$ cat config.mk
export PLATFORM = asap7
export DESIGN_NAME = pipe_stage_elastic
export DESIGN_NICKNAME = d
export VERILOG_FILES = /design/src/rtl/pipe_stage_elastic.sv
export SDC_FILE = /design/constraint.sdc
export NUM_CORES = 1
export LEC_CHECK = 0
export BUFFER_PORTS_ARGS = -buffer_cell BUFx2_ASAP7_75t_R
export CELL_PAD_IN_SITES_DETAIL_PLACEMENT = 0
export CELL_PAD_IN_SITES_GLOBAL_PLACEMENT = 1
export CORE_ASPECT_RATIO = 0.6
export CORE_MARGIN = 1
export CORE_UTILIZATION = 44
export CORNER = BC
export CTS_CLUSTER_DIAMETER = 50
export CTS_CLUSTER_SIZE = 8
export DETAILED_ROUTE_END_ITERATION = 12
export PLACE_DENSITY = 0.87
export SYNTH_ARGS = -nofsm -noshare
export SYNTH_HDL_FRONTEND = slang
export SYNTH_SLANG_ARGS = --single-unit
$ cat constraint.sdc
# times in ps, capacitances in fF
create_clock -name clk -period 262 [get_ports clk]
set_input_delay 13.1 -clock clk [delete_from_list [all_inputs] [get_ports clk]]
set_output_delay 13.1 -clock clk [all_outputs]
set_load 5 [all_outputs]
$ cat src/rtl/pipe_stage_elastic.sv
// Elastic pipeline stage with a 2-entry skid buffer, flush, and control masking on bubbles.
// Optional PIPE_STAGE_PERF_EN adds stall/bubble/flush counters.
module pipe_stage_elastic #(
  parameter int CTRL_W    = 4,
  parameter int DATA_W    = 101,
  parameter bit ZERO_DATA = 1'b0
) (
  input  logic              clk,
  input  logic              rst,
  input  logic              flush,
  input  logic              in_valid,
  output logic              in_ready,
  input  logic [CTRL_W-1:0] in_ctrl,
  input  logic [DATA_W-1:0] in_data,
  output logic              out_valid,
  input  logic              out_ready,
  output logic [CTRL_W-1:0] out_ctrl,
  output logic [DATA_W-1:0] out_data
`ifdef PIPE_STAGE_PERF_EN
  ,
  output logic [31:0]       stall_cnt,
  output logic [31:0]       bubble_cnt,
  output logic [31:0]       flush_cnt
`endif
);

  typedef enum logic [1:0] {
    EMPTY = 2'd0,
    ONE   = 2'd1,
    TWO   = 2'd2
  } state_t;

  state_t              state_r;
  logic                out_valid_r;
  logic                in_ready_r;
  logic [CTRL_W-1:0]   main_ctrl_r;
  logic [DATA_W-1:0]   main_data_r;
  logic [CTRL_W-1:0]   skid_ctrl_r;
  logic [DATA_W-1:0]   skid_data_r;
  logic                in_xfer_s;
  logic                out_xfer_s;

  assign in_xfer_s  = in_valid & in_ready_r & ~flush;
  assign out_xfer_s = out_valid_r & out_ready;

  // Stage state, handshake flags and both payload entries.
  always_ff @(posedge clk) begin
    if (rst) begin
      state_r     <= EMPTY;
      out_valid_r <= 1'b0;
      in_ready_r  <= 1'b1;
      main_ctrl_r <= {CTRL_W{1'b0}};
      main_data_r <= {DATA_W{1'b0}};
      skid_ctrl_r <= {CTRL_W{1'b0}};
      skid_data_r <= {DATA_W{1'b0}};
    end else if (flush) begin
      // Main payload is kept so the data bundle still shows its last value.
      state_r     <= EMPTY;
      out_valid_r <= 1'b0;
      in_ready_r  <= 1'b1;
    end else begin
      case (state_r)
        EMPTY: begin
          if (in_xfer_s) begin
            main_ctrl_r <= in_ctrl;
            main_data_r <= in_data;
            state_r     <= ONE;
            out_valid_r <= 1'b1;
            in_ready_r  <= 1'b1;
          end else begin
            state_r <= EMPTY;
          end
        end
        ONE: begin
          if (in_xfer_s && out_xfer_s) begin
            main_ctrl_r <= in_ctrl;
            main_data_r <= in_data;
            state_r     <= ONE;
          end else if (in_xfer_s) begin
            skid_ctrl_r <= in_ctrl;
            skid_data_r <= in_data;
            state_r     <= TWO;
            in_ready_r  <= 1'b0;
          end else if (out_xfer_s) begin
            state_r     <= EMPTY;
            out_valid_r <= 1'b0;
            in_ready_r  <= 1'b1;
          end else begin
            state_r <= ONE;
          end
        end
        TWO: begin
          if (out_xfer_s) begin
            main_ctrl_r <= skid_ctrl_r;
            main_data_r <= skid_data_r;
            state_r     <= ONE;
            in_ready_r  <= 1'b1;
          end else begin
            state_r <= TWO;
          end
        end
        default: begin
          state_r     <= EMPTY;
          out_valid_r <= 1'b0;
          in_ready_r  <= 1'b1;
        end
      endcase
    end
  end

  assign out_valid = out_valid_r;
  assign in_ready  = in_ready_r;
  assign out_ctrl  = out_valid_r ? main_ctrl_r : {CTRL_W{1'b0}};
  assign out_data  = (ZERO_DATA && !out_valid_r) ? {DATA_W{1'b0}} : main_data_r;

`ifdef PIPE_STAGE_PERF_EN
  logic [31:0] stall_cnt_r;
  logic [31:0] bubble_cnt_r;
  logic [31:0] flush_cnt_r;

  // Free-running wrap-around event counters.
  always_ff @(posedge clk) begin
    if (rst) begin
      stall_cnt_r  <= 32'd0;
      bubble_cnt_r <= 32'd0;
      flush_cnt_r  <= 32'd0;
    end else begin
      if (out_valid_r && !out_ready) stall_cnt_r <= stall_cnt_r + 32'd1;
      if (!out_valid_r)              bubble_cnt_r <= bubble_cnt_r + 32'd1;
      if (flush && (state_r != EMPTY)) flush_cnt_r <= flush_cnt_r + 32'd1;
    end
  end

  assign stall_cnt  = stall_cnt_r;
  assign bubble_cnt = bubble_cnt_r;
  assign flush_cnt  = flush_cnt_r;
`endif

endmodule

==> reports/results.md, run 1 <==
| Item | Reported | Unit |
| --- | --- | --- |
| Result of the run | finished, violations left | - |
| Failing checks | negative setup slack | - |
| Synth top area cells | DFFHQNx1_ASAP7_75t_R 39%, OA211x2_ASAP7_75t_R 23%, AO21x1_ASAP7_75t_R 11%, NOR2x1_ASAP7_75t_R 6.0%, OR3x1_ASAP7_75t_R 5.8% | - |
| FP Rows | 54 | - |
| Total wire length after detailed routing | 4370 | µm |
| Clock edge transition at the registers on the reported setup and hold paths | 9 | ps |
| First-pass GRT wire length | 6740 | µm |
| R2R Path End | out_data[71] | - |
| Post-Route Setup TNS | -244 | ps |
| Antenna violation net count after detailed routing | 0 | - |
| Worst clock skew on the final layout | 8.88 | ps |
| Cell area after layout | 205 | µm² |
| WL/cell | 2.30 | µm |
| Maximum cell stage delay along the critical path | 74 | ps |
| Category of cells accounting for the largest share of critical-path delay | simple AND/OR/NAND/NOR gates | - |
| Minimum hold slack | 1.56 | ps |
| Setup crit end | out_data[71] | - |
| Total of flip-flops plus latches after synthesis | 214 | - |
| Clock sink count | 214 | - |
| Drt first-iter violations | 506 | - |
| Setup WS pre-CTS | 27.3 | ps |
| Final Worst Setup Slack | -11.2 | ps |
| Vertical die dimension | 16.8 | µm |
| Depth of the critical timing path with buffers and inverters included | 4 | - |
| Global placement routability congestion | 0.536 | - |
| Vias in the first global route | 13600 | - |
| Pre-Repair DR Iteration Count | 4 | - |
| Ports placed on the boundary | 217 | - |
| Count of buffers inserted at the top-level ports | 216 | - |
| Cell with the biggest individual delay on the critical path | OR5x2_ASAP7_75t_R | - |
| Portion of the clock cycle consumed by the worst path in the final layout | 1.04 | - |
| Peak supply drop | 7.58 | mV |
| Antenna cell count | 0 | - |
| Clock root buffer | BUFx8_ASAP7_75t_R | - |
| Global router's overall resource usage | 0.114 | - |
| Unrepaired setup endpoints after global routing | no | - |
| Cells traversed along the worst timing path | OR5x2 > OAI21x1 > BUFx6f > AO21x1 | - |
| Vias per std cell | 7.72 | - |
| Instance count of the mapped netlist | 1341 | - |
| Slew at the pin with the worst max-slew slack | 202 | ps |
| Die width | 26.7 | µm |
| Leak | 142 | nW |
| Distinct cell type count after synthesis | 27 | - |
| Later-pin clock latency in the skew report | 73 | ps |
| Register-to-Register Path Depth | 4 | - |
| Full die area | 448 | µm² |
| Peak fanout along the critical path | 61 | - |
| Synthesis warning total | 1 | - |
| Post-detailed-placement half-perimeter wirelength | 2380 | µm |
| Fraction of layout instances using a drive strength above 1 | 0.520 | - |
| Setup-violating endpoint count in the final report | 43 | - |
| Synth Cell Area | 161 | µm² |
| Setup crit end kind | register | - |
| Path type of the worst min-delay path | primary input to register | - |
| Area delta synth->final | 27.6 | % |
| Syn Area/Cell | 0.120 | µm² |
| Worst rel slew slack | 0.370 | - |
| Initial core utilization | 0.448 | - |
| Cell type contributing the most total cell area after synthesis | DFFHQNx1_ASAP7_75t_R | - |
| Fraction of the yosys area taken by sequential cells | 0.388 | - |
| Buf+Inv Stages, Crit Path | 1 | - |
| Launch point of the worst reg-to-reg path | out_valid | - |
| Number of buffers on the longest clock path | 3 | - |
| Largest net degree at the start of global routing | 121 | - |
| Type of element launching the critical path | register | - |
| Max-slew violations | 0 | - |
| Worst endpoint required time | 318 | ps |
| Highest attainable clock frequency | 3660 | MHz |
| Filler cell count in the final layout | 1882 | - |
| Type of the worst setup path | register to register | - |
| H-tree levels | 1 | - |
| DRC Markers | 0 | - |
| Detailed-route via count | 14700 | - |
| Syn nets | 1451 | - |
| TritonCTS buffer count | 30 | - |
| Internal reg-to-reg setup slack | -11 | ps |
| Fraction of synthesized cell area taken by the top area cell type | 0.388 | - |
| TritonCTS clock tree | done | - |
| Endpoint arrival time on the critical path | 329 | ps |
| Core region area | 359 | µm² |
| Critical Path Source | out_valid | - |
| Instance area at placement | 172 | µm² |
| Final count of hold timing violations | 0 | - |
| PwrDens | 16700 | nW/µm² |
| Min Tclk post-route | 273 | ps |
| Net count of the finished layout | 1900 | - |
| Congestion Overflow GR | 0 | - |
| Max-Cap Viols | 0 | - |
[through the flow]
step / std cells / utilization / power [W]
after CTS: 1885 / 0.568 / 0.00343
after global placement: 1544 / 0.478 / 0.00178
after floorplan: 1341 / - / 0.00169
after detailed placement: 1544 / 0.478 / 0.00178
final: 1899 / 0.572 / 0.00343
after global routing: 1899 / 0.572 / 0.00350
[placed cells by master (no fill, tap or decap), types with 2 or more instances in the layout]
cell / synthesis / layout
AND3x1_ASAP7_75t_R: 2 / 2
AND4x1_ASAP7_75t_R: 3 / 3
AO21x1_ASAP7_75t_R: 210 / 210
AOI21x1_ASAP7_75t_R: 2 / 2
BUFx16f_ASAP7_75t_R: 0 / 29
BUFx2_ASAP7_75t_R: 110 / 535
BUFx24_ASAP7_75t_R: 0 / 3
BUFx3_ASAP7_75t_R: 25 / 17
BUFx6f_ASAP7_75t_R: 11 / 12
BUFx8_ASAP7_75t_R: 0 / 3
DFFHQNx1_ASAP7_75t_R: 214 / 212
DFFHQNx2_ASAP7_75t_R: 0 / 2
INVx1_ASAP7_75t_R: 210 / 209
INVx2_ASAP7_75t_R: 2 / 2
INVx3_ASAP7_75t_R: 1 / 2
NOR2x1_ASAP7_75t_R: 110 / 110
OA211x2_ASAP7_75t_R: 316 / 316
OA21x2_ASAP7_75t_R: 2 / 2
OAI21x1_ASAP7_75t_R: 2 / 2
OR3x1_ASAP7_75t_R: 107 / 107
[how the worst min path moves through the flow]
stage / from / to / slack, ps / cells after the start
2_1_floorplan: out_ready / state_r[1] / 20 / 2
3_5_place_dp: out_ready / state_r[1] / 39 / 3
5_1_grt: in_data[65] / skid_data_r[65] / 0.07 / 5
4_1_cts: in_data[6] / skid_data_r[6] / 0.04 / 5
3_3_place_gp: out_ready / state_r[1] / 38 / 3
6_report: in_data[65] / skid_data_r[65] / 2 / 5
[routing by layer]
layer | wire [µm] | global-route usage | up-vias | part of all wire
M1 | - | - | 5532 | -
M2 | 1620 | 0.271 | 7727 | 0.37
M3 | 2050 | 0.227 | 1193 | 0.47
M4 | 528 | 0.0293 | 204 | 0.12
M5 | 171 | 0.0258 | 0 | 0.039
M6 | 0 | 0 | 0 | 0
M7 | 0 | 0 | - | 0
[cell type report]
cell class | count | area, µm² | share of cell area
multi-input cells | 763 | 76.6 | 0.373
clock buffers | 33 | 9.70 | 0.0473
inverters | 214 | 9.51 | 0.0463
repair buffers | 567 | 43.8 | 0.213
flip-flops and latches | 214 | 62.4 | 0.304
well taps | 108 | 3.15 | 0.0153
[flip-flops by register name (all words and copies together), names as in the netlist]
| name | cells |
|---|---|
| out_data | 101 |
| skid_data_r | 101 |
| main_ctrl_r | 4 |
| skid_ctrl_r | 4 |
| state_r | 2 |
| in_ready | 1 |
| out_valid | 1 |
[cells in the mapped netlist, drive strengths merged]
cell / number
AND3: 2
AND4: 3
AND5: 1
AO21: 211
AOI21: 2
AOI211: 1
BUF: 150
DFFHQN: 214
INV: 214
NAND2: 2
NOR2: 111
OA21: 2
OA211: 316
OA31: 1
OAI21: 2
OR3: 107
OR4: 1
OR5: 1
[repair_timing]
action	in CTS	in global routing
hold buffers	308	11
endpoints found under the setup margin	0	86
hold endpoints to repair	214	12
setup buffers	0	2
gates resized for setup	0	1
[cell families after synthesis]
logic type,after synthesis,share of synthesized area
AND/OR/NAND/NOR,228,0.125
buffers and inverters,364,0.136
AO/OA/AOI/OAI,535,0.351
flip-flops,214,0.388
[worst min-delay path: cells and delay by family]
family                 cells  cell delay, ps
buffers and inverters      3              36
AO/OA/AOI/OAI              1              16
AND/OR/NAND/NOR            1               9
[report_power, final]
part	switching, W	total [W]	leakage (nW)	internal [W]
Clock	0.000547	0.00159	9.72	0.00105
Sequential	0.0000297	0.00133	35.2	0.00130
Combinational	0.000252	0.000506	97.5	0.000254
Total	0.000828	0.00343	142	0.00261
Note: power is estimated with default switching activity, not from simulation.
==> run 2: changes to the inputs <==
CORE_MARGIN = 3   (was 1)
==> reports/results.md, run 2 (synthesized netlist as in run 1, its figures left out) <==
| Item | Reported | Unit | Delta |
| --- | --- | --- | --- |
| Buf+Inv Stages, Crit Path | 3 | - | was 1 |
| Endpoint arrival time on the critical path | 331 | ps | was 329 ps |
| Multi-input logic area | 76.6 | µm² | unchanged |
| TritonCTS buffer count | 30 | - | unchanged |
| TritonCTS clock tree | done | - | unchanged |
| DRC Markers | 0 | - | unchanged |
| Peak supply drop | 6.50 | mV | was 7.58 mV |
| Vertical die dimension | 20.8 | µm | was 16.8 µm |
| Net count of the finished layout | 1902 | - | was 1900 |
| First-pass GRT wire length | 7070 | µm | was 6740 µm |
| Most frequent cells in the layout | 538 x BUFx2_ASAP7_75t_R, 316 x OA211x2_ASAP7_75t_R, 213 x DFFHQNx1_ASAP7_75t_R, 210 x AO21x1_ASAP7_75t_R, 209 x INVx1_ASAP7_75t_R | - | was 535 x BUFx2_ASAP7_75t_R, 316 x OA211x2_ASAP7_75t_R, 212 x DFFHQNx1_ASAP7_75t_R, 210 x AO21x1_ASAP7_75t_R, 209 x INVx1_ASAP7_75t_R |
| Fraction of layout instances using a drive strength above 1 | 0.520 | - | about the same |
| Filler cell count in the final layout | 1875 | - | was 1882 |
| Setup Fix Bufs, Post-CTS | 0 | - | unchanged |
| Length of routed wiring on M2 | 1630 | µm | was 1620 µm |
| Failing checks | negative setup slack | - | unchanged |
| Drt first-iter violations | 541 | - | was 506 |
| Placed Cells | 1544 | - | unchanged |
| Hold Startpoint | flush | - | was in_data[65] |
| Worst endpoint required time | 328 | ps | was 318 ps |
| Cells traversed along the worst timing path | INVx3 > OR4x2 > BUFx6f > OR3x1 > BUFx2 > OA211x2 | - | was OR5x2 > OAI21x1 > BUFx6f > AO21x1 |
| Ports placed on the boundary | 217 | - | unchanged |
| Global router's overall resource usage | 0.0839 | - | was 0.114 |
| Antenna violation net count after detailed routing | 0 | - | unchanged |
| Non-filler cells in the finished layout | 1899 | - | unchanged |
| Full die area | 638 | µm² | was 448 µm² |
| Launch point of the worst reg-to-reg path | state_r[1] | - | was out_valid |
| Clock edge transition at the registers on the reported setup and hold paths | 9 | ps | about the same |
| Later-pin clock latency in the skew report | 74 | ps | was 73 ps |
| Highest attainable clock frequency | 3770 | MHz | was 3660 MHz |
| Maximum cell stage delay along the critical path | 54 | ps | was 74 ps |
| Clock root buffer | BUFx8_ASAP7_75t_R | - | unchanged |
| Number of buffers on the longest clock path | 3 | - | unchanged |
| Vias per std cell | 7.63 | - | was 7.72 |
| Worst rel slew slack | 0.514 | - | was 0.370 |
| Total wire length after detailed routing | 4680 | µm | was 4370 µm |
| Count of buffers inserted at the top-level ports | 216 | - | unchanged |
| PwrDens | 16800 | nW/µm² | was 16700 nW/µm² |
| Peak fanout along the critical path | 72 | - | was 61 |
| Unrepaired setup endpoints after global routing | no | - | unchanged |
| Critical Path Source | state_r[1] | - | was out_valid |
| Type of the worst setup path | register to register | - | unchanged |
| Worst clock skew on the final layout | 8.47 | ps | was 8.88 ps |
| Category of cells accounting for the largest share of critical-path delay | simple AND/OR/NAND/NOR gates | - | unchanged |
| Congestion Overflow GR | 0 | - | unchanged |
| Total power after layout | 0.00343 | W | about the same |
| Die width | 30.7 | µm | was 26.7 µm |
| Sequential cell area in the final layout | 62.4 | µm² | about the same |
| Largest net degree at the start of global routing | 106 | - | was 121 |
| Commonest non-fill, non-tap cell in the layout | BUFx2_ASAP7_75t_R | - | unchanged |
| Type of element launching the critical path | register | - | unchanged |
| Antenna cell count | 0 | - | unchanged |
| WL/cell | 2.46 | µm | was 2.30 µm |
| Core region area | 352 | µm² | was 359 µm² |
| Post-detailed-placement half-perimeter wirelength | 2860 | µm | was 2380 µm |
| Pre-Repair DR Iteration Count | 6 | - | was 4 |
| H-tree levels | 1 | - | unchanged |
| Slew at the pin with the worst max-slew slack | 156 | ps | was 202 ps |
| Portion of the clock cycle consumed by the worst path in the final layout | 1.01 | - | was 1.04 |
| Final count of hold timing violations | 0 | - | unchanged |
| Setup-violating endpoint count in the final report | 8 | - | was 43 |
| Detailed-route via count | 14500 | - | was 14700 |
| Result of the run | finished, violations left | - | unchanged |
| Initial core utilization | 0.456 | - | was 0.448 |
| Detailed-routed wire length on M4 | 659 | µm | was 528 µm |
| Cell with the biggest individual delay on the critical path | DFFHQNx1_ASAP7_75t_R | - | was OR5x2_ASAP7_75t_R |
| Final Worst Setup Slack | -3.05 | ps | was -11.2 ps |
| Path type of the worst min-delay path | primary input to register | - | unchanged |
| FP Rows | 53 | - | was 54 |
| Max-slew violations | 0 | - | unchanged |
| Max-Cap Viols | 0 | - | unchanged |
| Count of instances resized after the clock tree is built | 0 | - | unchanged |
| Routed wire length on M3 | 2100 | µm | was 2050 µm |
| Area delta synth->final | 27.1 | % | was 27.6% |
| Clock sink count | 214 | - | unchanged |
| Min Tclk post-route | 265 | ps | was 273 ps |
| Setup crit end kind | register | - | unchanged |
| Leak | 141 | nW | was 142 nW |
| Vias in the first global route | 13000 | - | was 13600 |
| Global placement routability congestion | 0.535 | - | was 0.536 |
[run 2: metal layers]
metal,track usage,share of wire,vias to the layer above
M1,-,-,5536
M2,0.191,0.35,7566
M6,0,0,0
M5,0.0298,0.061,2
M4,0.0317,0.14,198
M3,0.157,0.45,1179
M7,0,0,-
[run 2: timing repair]
| item | 4_1_cts | 5_1_grt |
|---|---|---|
| setup endpoints to repair | 0 | 31 |
| endpoints found under the hold margin | 214 | 14 |
| hold buffers | 316 | 6 |
[run 2: power breakdown]
| part | total, W | internal [W] | switching [W] |
|---|---|---|---|
| logic | 0.000501 | 0.000249 | 0.000252 |
| registers | 0.00133 | 0.00130 | 0.0000290 |
| clock network | 0.00159 | 0.00104 | 0.000545 |
[run 2: path summary, 6_finish.rpt]
path | end | slack, ps | depth (start not counted)
max | skid_data_r[70] | -3 | 6
min | out_valid | 2 | 5
max reg2reg | skid_data_r[70] | -3 | 6
min reg2reg | skid_data_r[100] | 52 | 2
[run 2: final cells by class]
| type | instances | area share |
|---|---|---|
| tap | 106 | 0.0151 |
| clock buffer | 33 | 0.0474 |
| multi-input combinational | 763 | 0.375 |
| timing repair buffer | 569 | 0.211 |
| sequential | 214 | 0.305 |
| inverter | 214 | 0.0465 |
[run 2: through the flow]
| stage | setup slack, ps | setup TNS [ps] | area [µm²] | hold WS [ps] | utilization |
|---|---|---|---|---|---|
| after floorplan | 66.5 | 0 | 161 | 19.8 | - |
| after global placement | 37.3 | 0 | 171 | 39.0 | 0.486 |
| after detailed placement | 34.4 | 0 | 171 | 39.0 | 0.486 |
| after CTS | 18.5 | 0 | 204 | -5.97 | 0.579 |
| after global routing | 4.22 | 0 | 204 | 0.0164 | 0.580 |
| final | -3.05 | -10.6 | 204 | 2.42 | 0.580 |
[run 2: worst reg2reg max path, stage by stage, from the launching register on]
cell and delay (ps):
DFFHQNx1_ASAP7_75t_R 54, INVx3_ASAP7_75t_R 14, OR4x2_ASAP7_75t_R 48, BUFx6f_ASAP7_75t_R 31
OR3x1_ASAP7_75t_R 73, BUFx2_ASAP7_75t_R 14, OA211x2_ASAP7_75t_R 24
==> run 3: changes to the inputs <==
REMOVE_ABC_BUFFERS = 1   (was not set)
TNS_END_PERCENT = 5   (was not set)
==> reports/results.md, run 3 (synthesized netlist as in run 1, its figures left out) <==
| Item | Reported | Unit | Delta |
| --- | --- | --- | --- |
| Detailed-routed wire length on M4 | 630 | µm | was 659 µm |
| Vias per std cell | 7.66 | - | was 7.63 |
| Net count of the finished layout | 1896 | - | was 1902 |
| Peak fanout along the critical path | 86 | - | was 72 |
| Vias in the first global route | 13000 | - | about the same |
| Filler cell count in the final layout | 1836 | - | was 1875 |
| Type of the worst setup path | register to register | - | unchanged |
| Number of buffers on the longest clock path | 3 | - | unchanged |
| Worst endpoint required time | 328 | ps | about the same |
| Clock edge transition at the registers on the reported setup and hold paths | 9 | ps | about the same |
| R2R Path End | skid_data_r[82] | - | was skid_data_r[70] |
| Worst clock skew on the final layout | 7.96 | ps | was 8.47 ps |
| Full die area | 638 | µm² | unchanged |
| Worst rel slew slack | 0.380 | - | was 0.514 |
| FP Rows | 53 | - | unchanged |
| Die width | 30.7 | µm | unchanged |
| Total wire length after detailed routing | 4680 | µm | about the same |
| Vertical die dimension | 20.8 | µm | unchanged |
| Clock root buffer | BUFx8_ASAP7_75t_R | - | unchanged |
| Drt first-iter violations | 365 | - | was 541 |
| Unrepaired setup endpoints after global routing | yes | - | was no |
| Failing checks | negative setup slack | - | unchanged |
| TritonCTS buffer count | 30 | - | unchanged |
| Global placement routability congestion | 0.554 | - | was 0.535 |
| PwrDens | 16800 | nW/µm² | about the same |
| Highest attainable clock frequency | 3650 | MHz | was 3770 MHz |
| Type of element launching the critical path | register | - | unchanged |
| Endpoint arrival time on the critical path | 340 | ps | was 331 ps |
| Commonest non-fill, non-tap cell in the layout | BUFx2_ASAP7_75t_R | - | unchanged |
| Placed Cells | 1544 | - | unchanged |
| First-pass GRT wire length | 7040 | µm | was 7070 µm |
| Length of routed wiring on M2 | 1700 | µm | was 1630 µm |
| Antenna cell count | 0 | - | unchanged |
| Cell area after layout | 204 | µm² | about the same |
| Max-slew violations | 0 | - | unchanged |
| H-tree levels | 1 | - | unchanged |
| Most frequent cells in the layout | 532 x BUFx2_ASAP7_75t_R, 316 x OA211x2_ASAP7_75t_R, 212 x DFFHQNx1_ASAP7_75t_R, 210 x AO21x1_ASAP7_75t_R, 209 x INVx1_ASAP7_75t_R | - | was 538 x BUFx2_ASAP7_75t_R, 316 x OA211x2_ASAP7_75t_R, 213 x DFFHQNx1_ASAP7_75t_R, 210 x AO21x1_ASAP7_75t_R, 209 x INVx1_ASAP7_75t_R |
| Later-pin clock latency in the skew report | 74 | ps | about the same |
| Setup-violating endpoint count in the final report | 56 | - | was 8 |
| Core region area | 352 | µm² | unchanged |
| Clock sink count | 214 | - | unchanged |
| Internal reg-to-reg setup slack | -12 | ps | was -3 ps |
| Hold Startpoint | in_data[18] | - | was flush |
| Global router's overall resource usage | 0.0837 | - | was 0.0839 |
| Slew at the pin with the worst max-slew slack | 198 | ps | was 156 ps |
| Path type of the worst min-delay path | primary input to register | - | unchanged |
| Register-to-Register Path Depth | 6 | - | unchanged |
| Largest net degree at the start of global routing | 107 | - | was 106 |
| Worst Hold Depth | 5 | - | unchanged |
| Non-filler cells in the finished layout | 1893 | - | was 1899 |
| Congestion Overflow GR | 0 | - | unchanged |
| WL/cell | 2.47 | µm | was 2.46 µm |
| Portion of the clock cycle consumed by the worst path in the final layout | 1.05 | - | was 1.01 |
| Final Worst Setup Slack | -11.8 | ps | was -3.05 ps |
| Final count of hold timing violations | 0 | - | unchanged |
| DRC Markers | 0 | - | unchanged |
| Ports placed on the boundary | 217 | - | unchanged |
| Min Tclk post-route | 274 | ps | was 265 ps |
| Result of the run | finished, violations left | - | unchanged |
| Pre-Repair DR Iteration Count | 4 | - | was 6 |
| Fraction of layout instances using a drive strength above 1 | 0.519 | - | was 0.520 |
| Peak supply drop | 5.76 | mV | was 6.50 mV |
| Detailed-route via count | 14500 | - | about the same |
| TritonCTS clock tree | done | - | unchanged |
| Max-Cap Viols | 0 | - | unchanged |
| Setup crit end kind | register | - | unchanged |
| Routed wire length on M3 | 2100 | µm | about the same |
| Leak | 141 | nW | about the same |
| Post-detailed-placement half-perimeter wirelength | 2740 | µm | was 2860 µm |
| Antenna violation net count after detailed routing | 0 | - | unchanged |
| Instance area at placement | 171 | µm² | about the same |
| Endpoint of the worst hold-timing path | out_data[18] | - | was out_valid |
| Count of buffers inserted at the top-level ports | 216 | - | unchanged |
| Area delta synth->final | 26.9 | % | was 27.1% |
| Launch point of the worst reg-to-reg path | state_r[1] | - | unchanged |
| Initial core utilization | 0.456 | - | unchanged |
[run 3: cell count changes in the layout (fill, tap and decap cells not counted), sizes merged]
cell  before  now
BUF      602  596
[run 3: critical path, stage by stage (launching register included)]
cell and delay, ps:
DFFHQNx2_ASAP7_75t_R 51, INVx3_ASAP7_75t_R 7, OR4x2_ASAP7_75t_R 44, BUFx6f_ASAP7_75t_R 25, OR3x1_ASAP7_75t_R 37, BUFx2_ASAP7_75t_R 14, OA211x2_ASAP7_75t_R 24
[run 3: report_power, final]
part	leakage, nW	total, W	internal (W)	switching [W]
combinational	96.0	0.000499	0.000249	0.000250
clock	9.72	0.00159	0.00105	0.000543
sequential	35.2	0.00133	0.00130	0.0000298
total	141	0.00342	0.00260	0.000823
[run 3: worst max-delay path by stage]
stage,from,end,cells past startpoint
after floorplan,state_r[1],main_ctrl_r[0],4
after global placement,state_r[1],out_data[73],6
after detailed placement,state_r[1],out_data[78],6
after CTS,state_r[1],out_data[70],6
after global routing,state_r[1],out_data[74],6
final,state_r[1],skid_data_r[82],6
[run 3: area by class of cell]
class                           instances  area, µm²  share of cell area
Timing Repair Buffer                  563       42.8               0.210
Multi-Input combinational cell        763       76.6               0.375
Clock buffer                           33       9.70              0.0475
Sequential cell                       214       62.4               0.306
Tap cell                              106       3.09              0.0151
Inverter                              214       9.51              0.0466
[run 3: through the flow]
step / utilization / TNS [ps] / setup WS [ps] / total power, W / hold slack [ps]
after floorplan: - / -125349 / -595 / 0.00165 / 19.8
after global placement: 0.486 / 0 / 18.4 / 0.00178 / 38.6
after detailed placement: 0.486 / 0 / 21.7 / 0.00179 / 39.7
after CTS: 0.579 / 0 / 18.8 / 0.00343 / 0.00756
after global routing: 0.579 / -19.1 / -2.40 / 0.00349 / 0.473
final: 0.579 / -282 / -11.8 / 0.00342 / 2.20
[run 3: timing repair]
action | in CTS | in global routing
hold buffers | 315 | 1
gates resized for setup | 0 | 2
setup buffers | 0 | 0
endpoints found under the setup margin | 0 | 126
endpoints found under the hold margin | 214 | 1
[run 3: layer usage]
layer | part of all wire | global-route usage
M7 | 0 | 0
M6 | 0 | 0
M5 | 0.054 | 0.0253
M4 | 0.13 | 0.0338
M3 | 0.45 | 0.158
M2 | 0.36 | 0.191
